<file path="config.mk">
export PLATFORM = ihp-sg13g2
export DESIGN_NAME = sdr_init_seq
export DESIGN_NICKNAME = d
export VERILOG_FILES = /design/src/rtl/sdr_init_pkg.sv /design/src/rtl/sdr_dly_cnt.sv /design/src/rtl/sdr_init_seq.sv
export SDC_FILE = /design/constraint.sdc
export NUM_CORES = 1
export LEC_CHECK = 0
export ABC_CLOCK_PERIOD_IN_PS = 1600
export BUFFER_PORTS_ARGS = -buffer_cell sg13g2_buf_4
export CORE_MARGIN = 24
export CORE_UTILIZATION = 35
export DETAILED_ROUTE_END_ITERATION = 12
export GPL_TIMING_DRIVEN = 0
export SLEW_MARGIN = 20
export SYNTH_ARGS = -nofsm -noshare
export SYNTH_HDL_FRONTEND = slang
export SYNTH_SLANG_ARGS = --single-unit
</file>
<file path="constraint.sdc">
create_clock -name sdram_clk -period 1.6 [get_ports sdram_clk]
set_input_delay 0.08 -clock sdram_clk [delete_from_list [all_inputs] [get_ports sdram_clk]]
set_output_delay 0.08 -clock sdram_clk [all_outputs]
set_load 0.01 [all_outputs]
</file>
<file path="src/rtl/sdr_init_pkg.sv">
// Shared types and constants for the SDRAM power-up initialization sequencer.
package sdr_init_pkg;

    typedef enum logic [2:0] {
        ST_PWRUP    = 3'd0,
        ST_PRE      = 3'd1,
        ST_WAIT_RP  = 3'd2,
        ST_AREF     = 3'd3,
        ST_WAIT_RFC = 3'd4,
        ST_MRS      = 3'd5,
        ST_WAIT_MRD = 3'd6,
        ST_DONE     = 3'd7
    } init_state_e;

    // {cs_n, ras_n, cas_n, we_n}
    localparam logic [3:0] CMD_NOP   = 4'b0111;
    localparam logic [3:0] CMD_PRE   = 4'b0010;
    localparam logic [3:0] CMD_AREF  = 4'b0001;
    localparam logic [3:0] CMD_MRS   = 4'b0000;
    localparam logic [3:0] CMD_DESEL = 4'b1111;

    // Address bit that selects all banks on PRECHARGE.
    localparam int A10_PRE_ALL = 10;

    // A wait setting of N gives N NOP cycles (0 behaves as 1); the counter
    // value to load is one less because the zero cycle itself is a NOP.
    function automatic logic [3:0] wait_to_load(input logic [3:0] cfg);
        return (cfg == 4'd0) ? 4'd0 : cfg - 4'd1;
    endfunction

endpackage

</file>
<file path="src/rtl/sdr_dly_cnt.sv">
// Loadable down-counter with a zero flag; saturates at zero instead of wrapping.
module sdr_dly_cnt #(
    parameter int              CNT_W   = 16,
    parameter logic [CNT_W-1:0] RST_VAL = '0
) (
    input  logic             clk_i,
    input  logic             rst_i,
    input  logic             load_i,
    input  logic [CNT_W-1:0] load_val_i,
    input  logic             dec_i,
    output logic             zero_o
);

    logic [CNT_W-1:0] cnt_q;

    // Load takes priority over decrement; reset preloads the power-up delay.
    always_ff @(posedge clk_i or posedge rst_i) begin
        if (rst_i) begin
            cnt_q <= RST_VAL;
        end else if (load_i) begin
            cnt_q <= load_val_i;
        end else if (dec_i && (cnt_q != '0)) begin
            cnt_q <= cnt_q - CNT_W'(1);
        end
    end

    assign zero_o = (cnt_q == '0);

endmodule

</file>
<file path="src/rtl/sdr_init_seq.sv">
// SDRAM power-up initialization sequencer: power-up wait, PRECHARGE-ALL,
// NUM_AREF AUTO-REFRESH, LOAD MODE REGISTER, then init_done.
//
// state       | meaning
// ------------+------------------------------------------------
// ST_PWRUP    | DESELECT while the power-up delay counts down
// ST_PRE      | PRECHARGE-ALL on the pins for one cycle
// ST_WAIT_RP  | NOP for max(trp,1) cycles
// ST_AREF     | AUTO-REFRESH on the pins for one cycle
// ST_WAIT_RFC | NOP for max(trfc,1) cycles, then AREF again or MRS
// ST_MRS      | LOAD MODE REGISTER with the captured mode value
// ST_WAIT_MRD | NOP for max(tmrd,1) cycles
// ST_DONE     | NOP, init_done high; cfg_reinit restarts at PRE
module sdr_init_seq
    import sdr_init_pkg::*;
#(
    parameter int SDR_BW    = 2,
    parameter int PWRUP_CYC = 20000,
    parameter int NUM_AREF  = 2,
    parameter int CNT_W     = 16
) (
    input  logic              sdram_clk,
    input  logic              sdram_rst,
    input  logic [3:0]        cfg_trp,
    input  logic [3:0]        cfg_trfc,
    input  logic [3:0]        cfg_tmrd,
    input  logic [12:0]       cfg_mode_reg,
    input  logic              cfg_reinit,
    output logic              sdr_cs_n,
    output logic              sdr_ras_n,
    output logic              sdr_cas_n,
    output logic              sdr_we_n,
    output logic [1:0]        sdr_ba,
    output logic [12:0]       sdr_addr,
    output logic [SDR_BW-1:0] sdr_dqm,
    output logic [SDR_BW-1:0] sdr_den_n,
    output logic              init_done
);

    localparam int               REF_W      = $clog2(NUM_AREF + 1);
    localparam logic [CNT_W-1:0] PWRUP_LOAD = CNT_W'(PWRUP_CYC - 1);
    localparam logic [12:0]      ADDR_PRE   = 13'(1) << A10_PRE_ALL;

    init_state_e      state_q;
    logic [3:0]       cmd_q;
    logic [1:0]       ba_q;
    logic [12:0]      addr_q;
    logic             done_q;
    logic [3:0]       trp_q;
    logic [3:0]       trfc_q;
    logic [3:0]       tmrd_q;
    logic [12:0]      mode_q;
    logic [REF_W-1:0] ref_cnt_q;

    logic             cnt_load_d;
    logic             cnt_dec_d;
    logic [CNT_W-1:0] cnt_load_val_d;
    logic             cnt_zero;

    sdr_dly_cnt #(
        .CNT_W   (CNT_W),
        .RST_VAL (PWRUP_LOAD)
    ) u_dly_cnt (
        .clk_i      (sdram_clk),
        .rst_i      (sdram_rst),
        .load_i     (cnt_load_d),
        .load_val_i (cnt_load_val_d),
        .dec_i      (cnt_dec_d),
        .zero_o     (cnt_zero)
    );

    // Command states arm the delay counter; waiting states count it down.
    always_comb begin
        cnt_load_d     = 1'b0;
        cnt_dec_d      = 1'b0;
        cnt_load_val_d = '0;
        case (state_q)
            ST_PRE: begin
                cnt_load_d     = 1'b1;
                cnt_load_val_d = CNT_W'(wait_to_load(trp_q));
            end
            ST_AREF: begin
                cnt_load_d     = 1'b1;
                cnt_load_val_d = CNT_W'(wait_to_load(trfc_q));
            end
            ST_MRS: begin
                cnt_load_d     = 1'b1;
                cnt_load_val_d = CNT_W'(wait_to_load(tmrd_q));
            end
            ST_PWRUP, ST_WAIT_RP, ST_WAIT_RFC, ST_WAIT_MRD: cnt_dec_d = 1'b1;
            default: ;
        endcase
    end

    // Sequencer FSM with registered pin outputs; config is frozen on PRE entry.
    always_ff @(posedge sdram_clk or posedge sdram_rst) begin
        if (sdram_rst) begin
            state_q   <= ST_PWRUP;
            cmd_q     <= CMD_DESEL;
            ba_q      <= 2'b00;
            addr_q    <= '0;
            done_q    <= 1'b0;
            trp_q     <= '0;
            trfc_q    <= '0;
            tmrd_q    <= '0;
            mode_q    <= '0;
            ref_cnt_q <= '0;
        end else begin
            case (state_q)
                ST_PWRUP, ST_DONE: begin
                    if ((state_q == ST_PWRUP && cnt_zero) ||
                        (state_q == ST_DONE && cfg_reinit)) begin
                        state_q   <= ST_PRE;
                        cmd_q     <= CMD_PRE;
                        ba_q      <= 2'b00;
                        addr_q    <= ADDR_PRE;
                        done_q    <= 1'b0;
                        trp_q     <= cfg_trp;
                        trfc_q    <= cfg_trfc;
                        tmrd_q    <= cfg_tmrd;
                        mode_q    <= cfg_mode_reg;
                        ref_cnt_q <= '0;
                    end
                end
                ST_PRE, ST_AREF, ST_MRS: begin
                    state_q <= (state_q == ST_PRE)  ? ST_WAIT_RP  :
                               (state_q == ST_AREF) ? ST_WAIT_RFC : ST_WAIT_MRD;
                    cmd_q   <= CMD_NOP;
                    addr_q  <= '0;
                end
                ST_WAIT_RP, ST_WAIT_RFC: begin
                    if (cnt_zero) begin
                        if (state_q == ST_WAIT_RP || ref_cnt_q < REF_W'(NUM_AREF)) begin
                            state_q   <= ST_AREF;
                            cmd_q     <= CMD_AREF;
                            addr_q    <= '0;
                            ref_cnt_q <= ref_cnt_q + REF_W'(1);
                        end else begin
                            state_q <= ST_MRS;
                            cmd_q   <= CMD_MRS;
                            addr_q  <= mode_q;
                        end
                    end
                end
                ST_WAIT_MRD: begin
                    if (cnt_zero) begin
                        state_q <= ST_DONE;
                        done_q  <= 1'b1;
                    end
                end
                default: state_q <= ST_PWRUP;
            endcase
        end
    end

    assign {sdr_cs_n, sdr_ras_n, sdr_cas_n, sdr_we_n} = cmd_q;
    assign sdr_ba    = ba_q;
    assign sdr_addr  = addr_q;
    assign init_done = done_q;
    assign sdr_dqm   = '1;
    assign sdr_den_n = '1;

endmodule

</file>
Yosys cells after proc, flatten, opt, wreduce, memory -nomap -nowiden --
Cells that the tools add are included.
Operators by class: $add $sub $neg 5, order comparisons 1, eq/ne operators 11, multiplexer cells 30, reduce and logical (&&, ||, !) cells 24
Operators by type and width (count):
- $mux 13 | 3
- $pmux 13 s3 | 1
- $mux 16 | 2
- $pmux 4 s3 | 2
- $mux 4 | 5
- $logic_not 16->1 | 1
- $reduce_bool 16->1 | 1
- $sub 16x1->16 const B | 1
- $mux 3 | 5
- $eq 3x3->1 const B | 4
- $logic_not 4->1 | 3
- $pmux 3 s4 | 1
- $sub 4x1->4 const B | 3
- $reduce_and 3->1 | 3
- $mux 2 | 4
- $ne 2x2->1 const B | 4
- $eq 3x2->1 const B | 2
- $reduce_bool 2->1 | 3
- $mux 1 | 5
- $pmux 2 s2 | 1
- $reduce_and 4->1 | 1
- $reduce_or 2->1 | 2
- $reduce_or 4->1 | 1
- $eq 3x1->1 const B | 1
- 9 further kinds | 12
Word-level totals: register bits after elaboration 64, bits of input ports 28, output and inout port bits 24, logic and storage cells 81

Longest topological paths before layout --
depth in word-level cells 6, mapped depth 8, mapped depth without buffers 5

Cells and area by module --
From an unflattened synthesis, not the netlist that was laid out.
Unflattened totals: cell total of the unflattened synthesis 342, area, all modules 6112.3 um2
Modules (own cells, without submodules):
- sdr_init_seq | instances 1, cells an instance 223, area an instance 4348.9 um2, sequential area each 2351.5 um2
- sdr_dly_cnt | instances 1, cells an instance 119, area an instance 1763.4 um2, sequential area each 783.8 um2

Worst setup path after synthesis --
Ideal clock, no wire load.
kind flip-flop to flip-flop, start point reg u_dly_cnt.cnt_q[0], end point reg trfc_q[0], library setup time 122 ps, arrival time 1152 ps, required time 1478 ps, setup slack 326 ps, cell stages (with the launch flop) 8, path buffers 2, period minus slack after synthesis 1274 ps, cell sequence dfrbpq_1 -> and3_2 -> and2_1 -> nand3_1 -> o21ai_1 -> buf_8 -> buf_16 -> mux2_1
On the way: word-level cells in the longest chain between the ends 4
Ends and longest elaborated chain:
- start, declared | line sdr_dly_cnt.sv:14 | logic [CNT_W-1:0] cnt_q;
- start signal, assigned | line sdr_dly_cnt.sv:21 | cnt_q <= load_val_i;
- start signal, assigned | line sdr_dly_cnt.sv:23 | cnt_q <= cnt_q - CNT_W'(1);
- $logic_not 16->1 | line sdr_dly_cnt.sv:27 | assign zero_o = (cnt_q == '0);
- $logic_and 1x1->1 | line sdr_init_seq.sv:111 | if ((state_q == ST_PWRUP && cnt_zero) ||
- $logic_or 1x1->1 | line sdr_init_seq.sv:111
- $reduce_and 2->1 (no line)
- end signal, assigned | line sdr_init_seq.sv:119 | trfc_q <= cfg_trfc;
- end, declared | line sdr_init_seq.sv:50 | logic [3:0] trfc_q;
Every way passes these cells. A chain may end at the register's enable or synchronous reset.

Worst setup path in the final report --
start point reg u_dly_cnt.cnt_q[15], end point reg mode_q[6]
On the way: word-level cells in the longest chain between the ends 4
Ends and longest elaborated chain:
- $logic_not 16->1 | line sdr_dly_cnt.sv:27
- $logic_and 1x1->1 | line sdr_init_seq.sv:111
- $logic_or 1x1->1 | line sdr_init_seq.sv:111
- $reduce_and 2->1 (no line)
- end signal, assigned | line sdr_init_seq.sv:121 | mode_q <= cfg_mode_reg;
- end, declared | line sdr_init_seq.sv:52 | logic [12:0] mode_q;
Every way passes these cells.

==> metrics.md <==
| Metric | Value |
|---|---|
| Reg2reg end | `mode_q[6]$_DFFE_PP0P_` |
| Worst Path Required | `approximately 1800 ps` |
| WS Path Type | `flop to flop` |
| CP Capture Type | `flop` |
| Least-Margin Pin Slew | `388 ps` |
| Cell taking the most area after synthesis | `dfrbpq_1` |
| Data arrival time of the worst path | `1730 ps` |
| Setup violators final | `0` |
| CP startpoint kind | `flop` |
| Synth unique cells | `38` |
| Max cap viols | `0` |
| Layout fillers | `989` |
| Worst hold stages | `4` |
| Synth top area cells | `dfrbpq_1 51%, mux2_1 8.3%, o21ai_1 5.8%, nand3_1 3.7%, nand2_1 3.2%` |
| Period minus WS final | `around 1500 ps` |
| Core area | `0.0170 mm²` |
| DR pass1 iterations | `4` |
| Setup Skew | `6.28 ps` |
| Number of port buffers | `45` |
| Critical Path Max Stage Delay | `approximately 200 ps` |
| Routed Antenna Nets | `0` |
| Area of the mapped netlist | `0.00613 mm²` |
| Crit path cell chain | `nand2b_2 > nor3_2 > nand3_1 > o21ai_1 > buf_8 > buf_16 > buf_4 > mux2_1` |
| Multiplexer share of the synthesized area | `8.62%` |
| Cell area power density | `430 mW/mm²` |
| Synth Flop Type | `dfrbpq_1` |
| Number of cell rows | `34` |
| DP Cell Count | `432` |
| P_leak | `0.623 µW` |
| Share of cells above drive strength 1 | `19.3%` |
| Largest net degree at the start of global routing | `17` |
| Clock slew at reported path FFs | `~30 ps` |
| Share of power burned in registers | `61.1%` |
| Compound-Gate Fraction of Synth Area | `12.8%` |
| DRC Markers | `0` |
| Final Hold Vio Count | `0` |
| Max FO, Critical Path | `8` |
| Clock share of power | `34.8%` |
| Failing checks | `fanout limit` |
| Hold Worst Slack | `between 20 and 25 ps` |
| Initial antenna violation count | `0` |
| Largest family of logic cells by synthesized area | `simple AND/OR/NAND/NOR gates` |
| Switching share of power | `approximately 15%` |
| Pwr Total | `3420 µW` |
| Die Area | `0.0325 mm²` |
| Post-synthesis xor/xnor area fraction | `0.948%` |
| Vias in the first global route | `3210` |
| H-tree Lvls | `4` |
| Max-fanout violation count | `1` |
| Worst slew margin | `84.5%` |
| # Taps | `0` |
| VDD IR max | `17500 µV` |
| DRT Wirelength | `13000 µm` |
| Root Buffer | `buf_4` |
| Final GP Congestion | `roughly 0.5` |
| Worst-case clock buffer depth | `2` |
| Vias | `slightly below 3000` |
| Detailed placement HPWL | `9980 µm` |
| WL/cell | `26.7 µm` |
| Total GRT Usage | `5.58%` |
| Syn Inst Count | `355` |
| Iteration-0 DRC Markers | `176` |
| Pint | `2920 µW` |
| First-pass GRT wire length | `20700 µm` |
| # IOs | `52` |
| ANT cells | `0` |
| Synth Register Bits | `64` |
| Fin. max-slew vios | `0` |
| Avg Vias per Cell | `6.08` |
| Class of the worst hold path | `input pin to flop` |
| RR Startpoint | `u_dly_cnt.cnt_q[15]$_DFFE_PP0P_` |
| Area delta synth->final | `29.9%` |
| WHS Endpoint | `state_q[2]$_DFFE_PP0P_` |
| Horiz. Die Dim | `180 µm` |
| Number of clock sinks | `64` |
| Num CTS Buffers | `17` |
| Die Y | `roughly 180 µm` |
| Combinational fraction of design power | `4.1%` |
| Gr ovfl total | `0` |
| Synthesis Warnings | `1` |
| Tcrit/Tclk final | `94.4%` |
| Worst reg2reg path depth | `8` |
| Critical path's slowest cell | `o21ai_1` |
| NetSw | `~500 µW` |
| Flop2flop setup slack | `90 ps` |
| CTS tree | `done` |
| Skew-Pair Late Insertion Delay | `between 300 and 400 ps` |
| Mean post-synth cell area | `17.3 µm²` |
| Seq/Total Area, Yosys | `51.2%` |
| Fmax | `~660 MHz` |
| Final nets | `517` |
| Min-delay src | `cfg_reinit` |
| Non-filler cells, final | `487` |
| Top-area cell type share of the netlist area | `51.2%` |
| Status | `finished, violations left` |
| Initial core utilization | `36.1%` |
| Simple-gate share of the synthesized area | `20.0%` |
## state kept, by name, summed over array words and instances, names as in the netlist
name	count
cmd_q	4
init_done	1
mode_q	13
ref_cnt_q	2
sdr_addr	13
state_q	3
tmrd_q	4
trfc_q	4
trp_q	4
u_dly_cnt.cnt_q	16
## power groups by stage
stage,registers [µW],logic (µW),clock network (µW)
after floorplan,2100,47.1,0
after global placement,2110,91.3,0
after detailed placement,2110,101,0
after CTS,2090,141,1210
after global routing,2090,154,1280
final,2090,141,1190
## Yosys cell counts (4+ instances only)
master / number
nor2_1: 26
a21oi_1: 21
a221oi_1: 7
mux2_1: 28
inv_1: 20
and2_1: 7
a21o_1: 4
a22oi_1: 8
nor4_1: 8
buf_1: 17
nor3_1: 8
o21ai_1: 39
dfrbpq_1: 64
nor2b_1: 4
nand2_1: 27
nand3_1: 25
or3_1: 5
nand2b_1: 4
nand4_1: 5
## worst max path at each step
stage	from	to	depth (start not counted)
final	u_dly_cnt.cnt_q[15]$_DFFE_PP0P_	mode_q[6]$_DFFE_PP0P_	8
after global placement	sdram_rst	u_dly_cnt.cnt_q[10]$_DFFE_PP1P_	2
after detailed placement	state_q[2]$_DFFE_PP0P_	mode_q[6]$_DFFE_PP0P_	11
after CTS	state_q[2]$_DFFE_PP0P_	mode_q[6]$_DFFE_PP0P_	11
after global routing	u_dly_cnt.cnt_q[15]$_DFFE_PP0P_	mode_q[3]$_DFFE_PP0P_	8
after floorplan	sdram_rst	cmd_q[0]$_DFFE_PP1P_	1
## layout by cell type (no fill, tap or decap), types with 4 or more instances in the layout
master	netlist	final
a21o_1	4	4
a21oi_1	21	21
a221oi_1	7	7
a22oi_1	8	8
and2_1	7	7
buf_1	17	48
buf_2	0	7
buf_4	2	50
buf_8	1	18
dfrbpq_1	64	62
dlygate4sd3_1	0	25
inv_1	20	20
mux2_1	28	28
nand2_1	27	26
nand2_2	3	4
nand2b_1	4	4
nand3_1	25	25
nand4_1	5	5
nor2_1	26	25
nor2b_1	4	4
nor3_1	8	8
nor4_1	8	8
o21ai_1	39	39
or3_1	5	5
tiehi	1	4
## logic make-up after synthesis
logic type	count (synthesis)
buffers and inverters	43
DFF	64
and+or+nand+nor	134
other	2
muxes	29
xor gates and xnor gates	4
AOI/OAI and AO/OA	79
## stage by stage
stage	setup TNS [ps]	util (%)	setup WS, ps	area, µm²
global route	-507	46.9	-39.8	7960
CTS	0	46.2	0.0298	7840
finish	0	46.9	88.8	7960
global placement	-16030	40.1	-263	6810
floorplan	0	-	191	6150
detailed placement	-4830	41.3	-306	7010
## per-layer routing
layer | wire length (µm) | vias to the layer above | track usage [%]
Metal1 | - | 1561 | -
Metal2 | 6890 | 1326 | 13.7
Metal3 | 5740 | 73 | 9.09
Metal4 | 361 | 0 | 0.0405
Metal5 | 0 | - | 0
## cell type report
class	count	area [µm²]	share of cell area [%]
timing repair buffer	111	1400	17.6
tie	6	43.5	0.547
buffer	22	267	3.35
multi-input combinational	246	2600	32.7
inverter	21	116	1.46
clock buffer	17	392	4.92
sequential	64	3140	39.4
## worst max-delay path: cells and delay by family, from the launching register on
family,cells,cell delay (ps)
AOI/OAI and AO/OA,1,200
buffers and inverters,3,330
DFF,1,190
muxes,1,170
and+or+nand+nor,3,510
## what timing repair did
action                                 in CTS  in global routing
resized for setup                           7                 10
pin swaps                                   2                  5
endpoints found under the hold margin      25                  0
setup buffers                               2                 11
hold buffers                               25                  0
setup endpoints to repair                  20                 29
No activity file was read; power rests on OpenSTA's default activity.
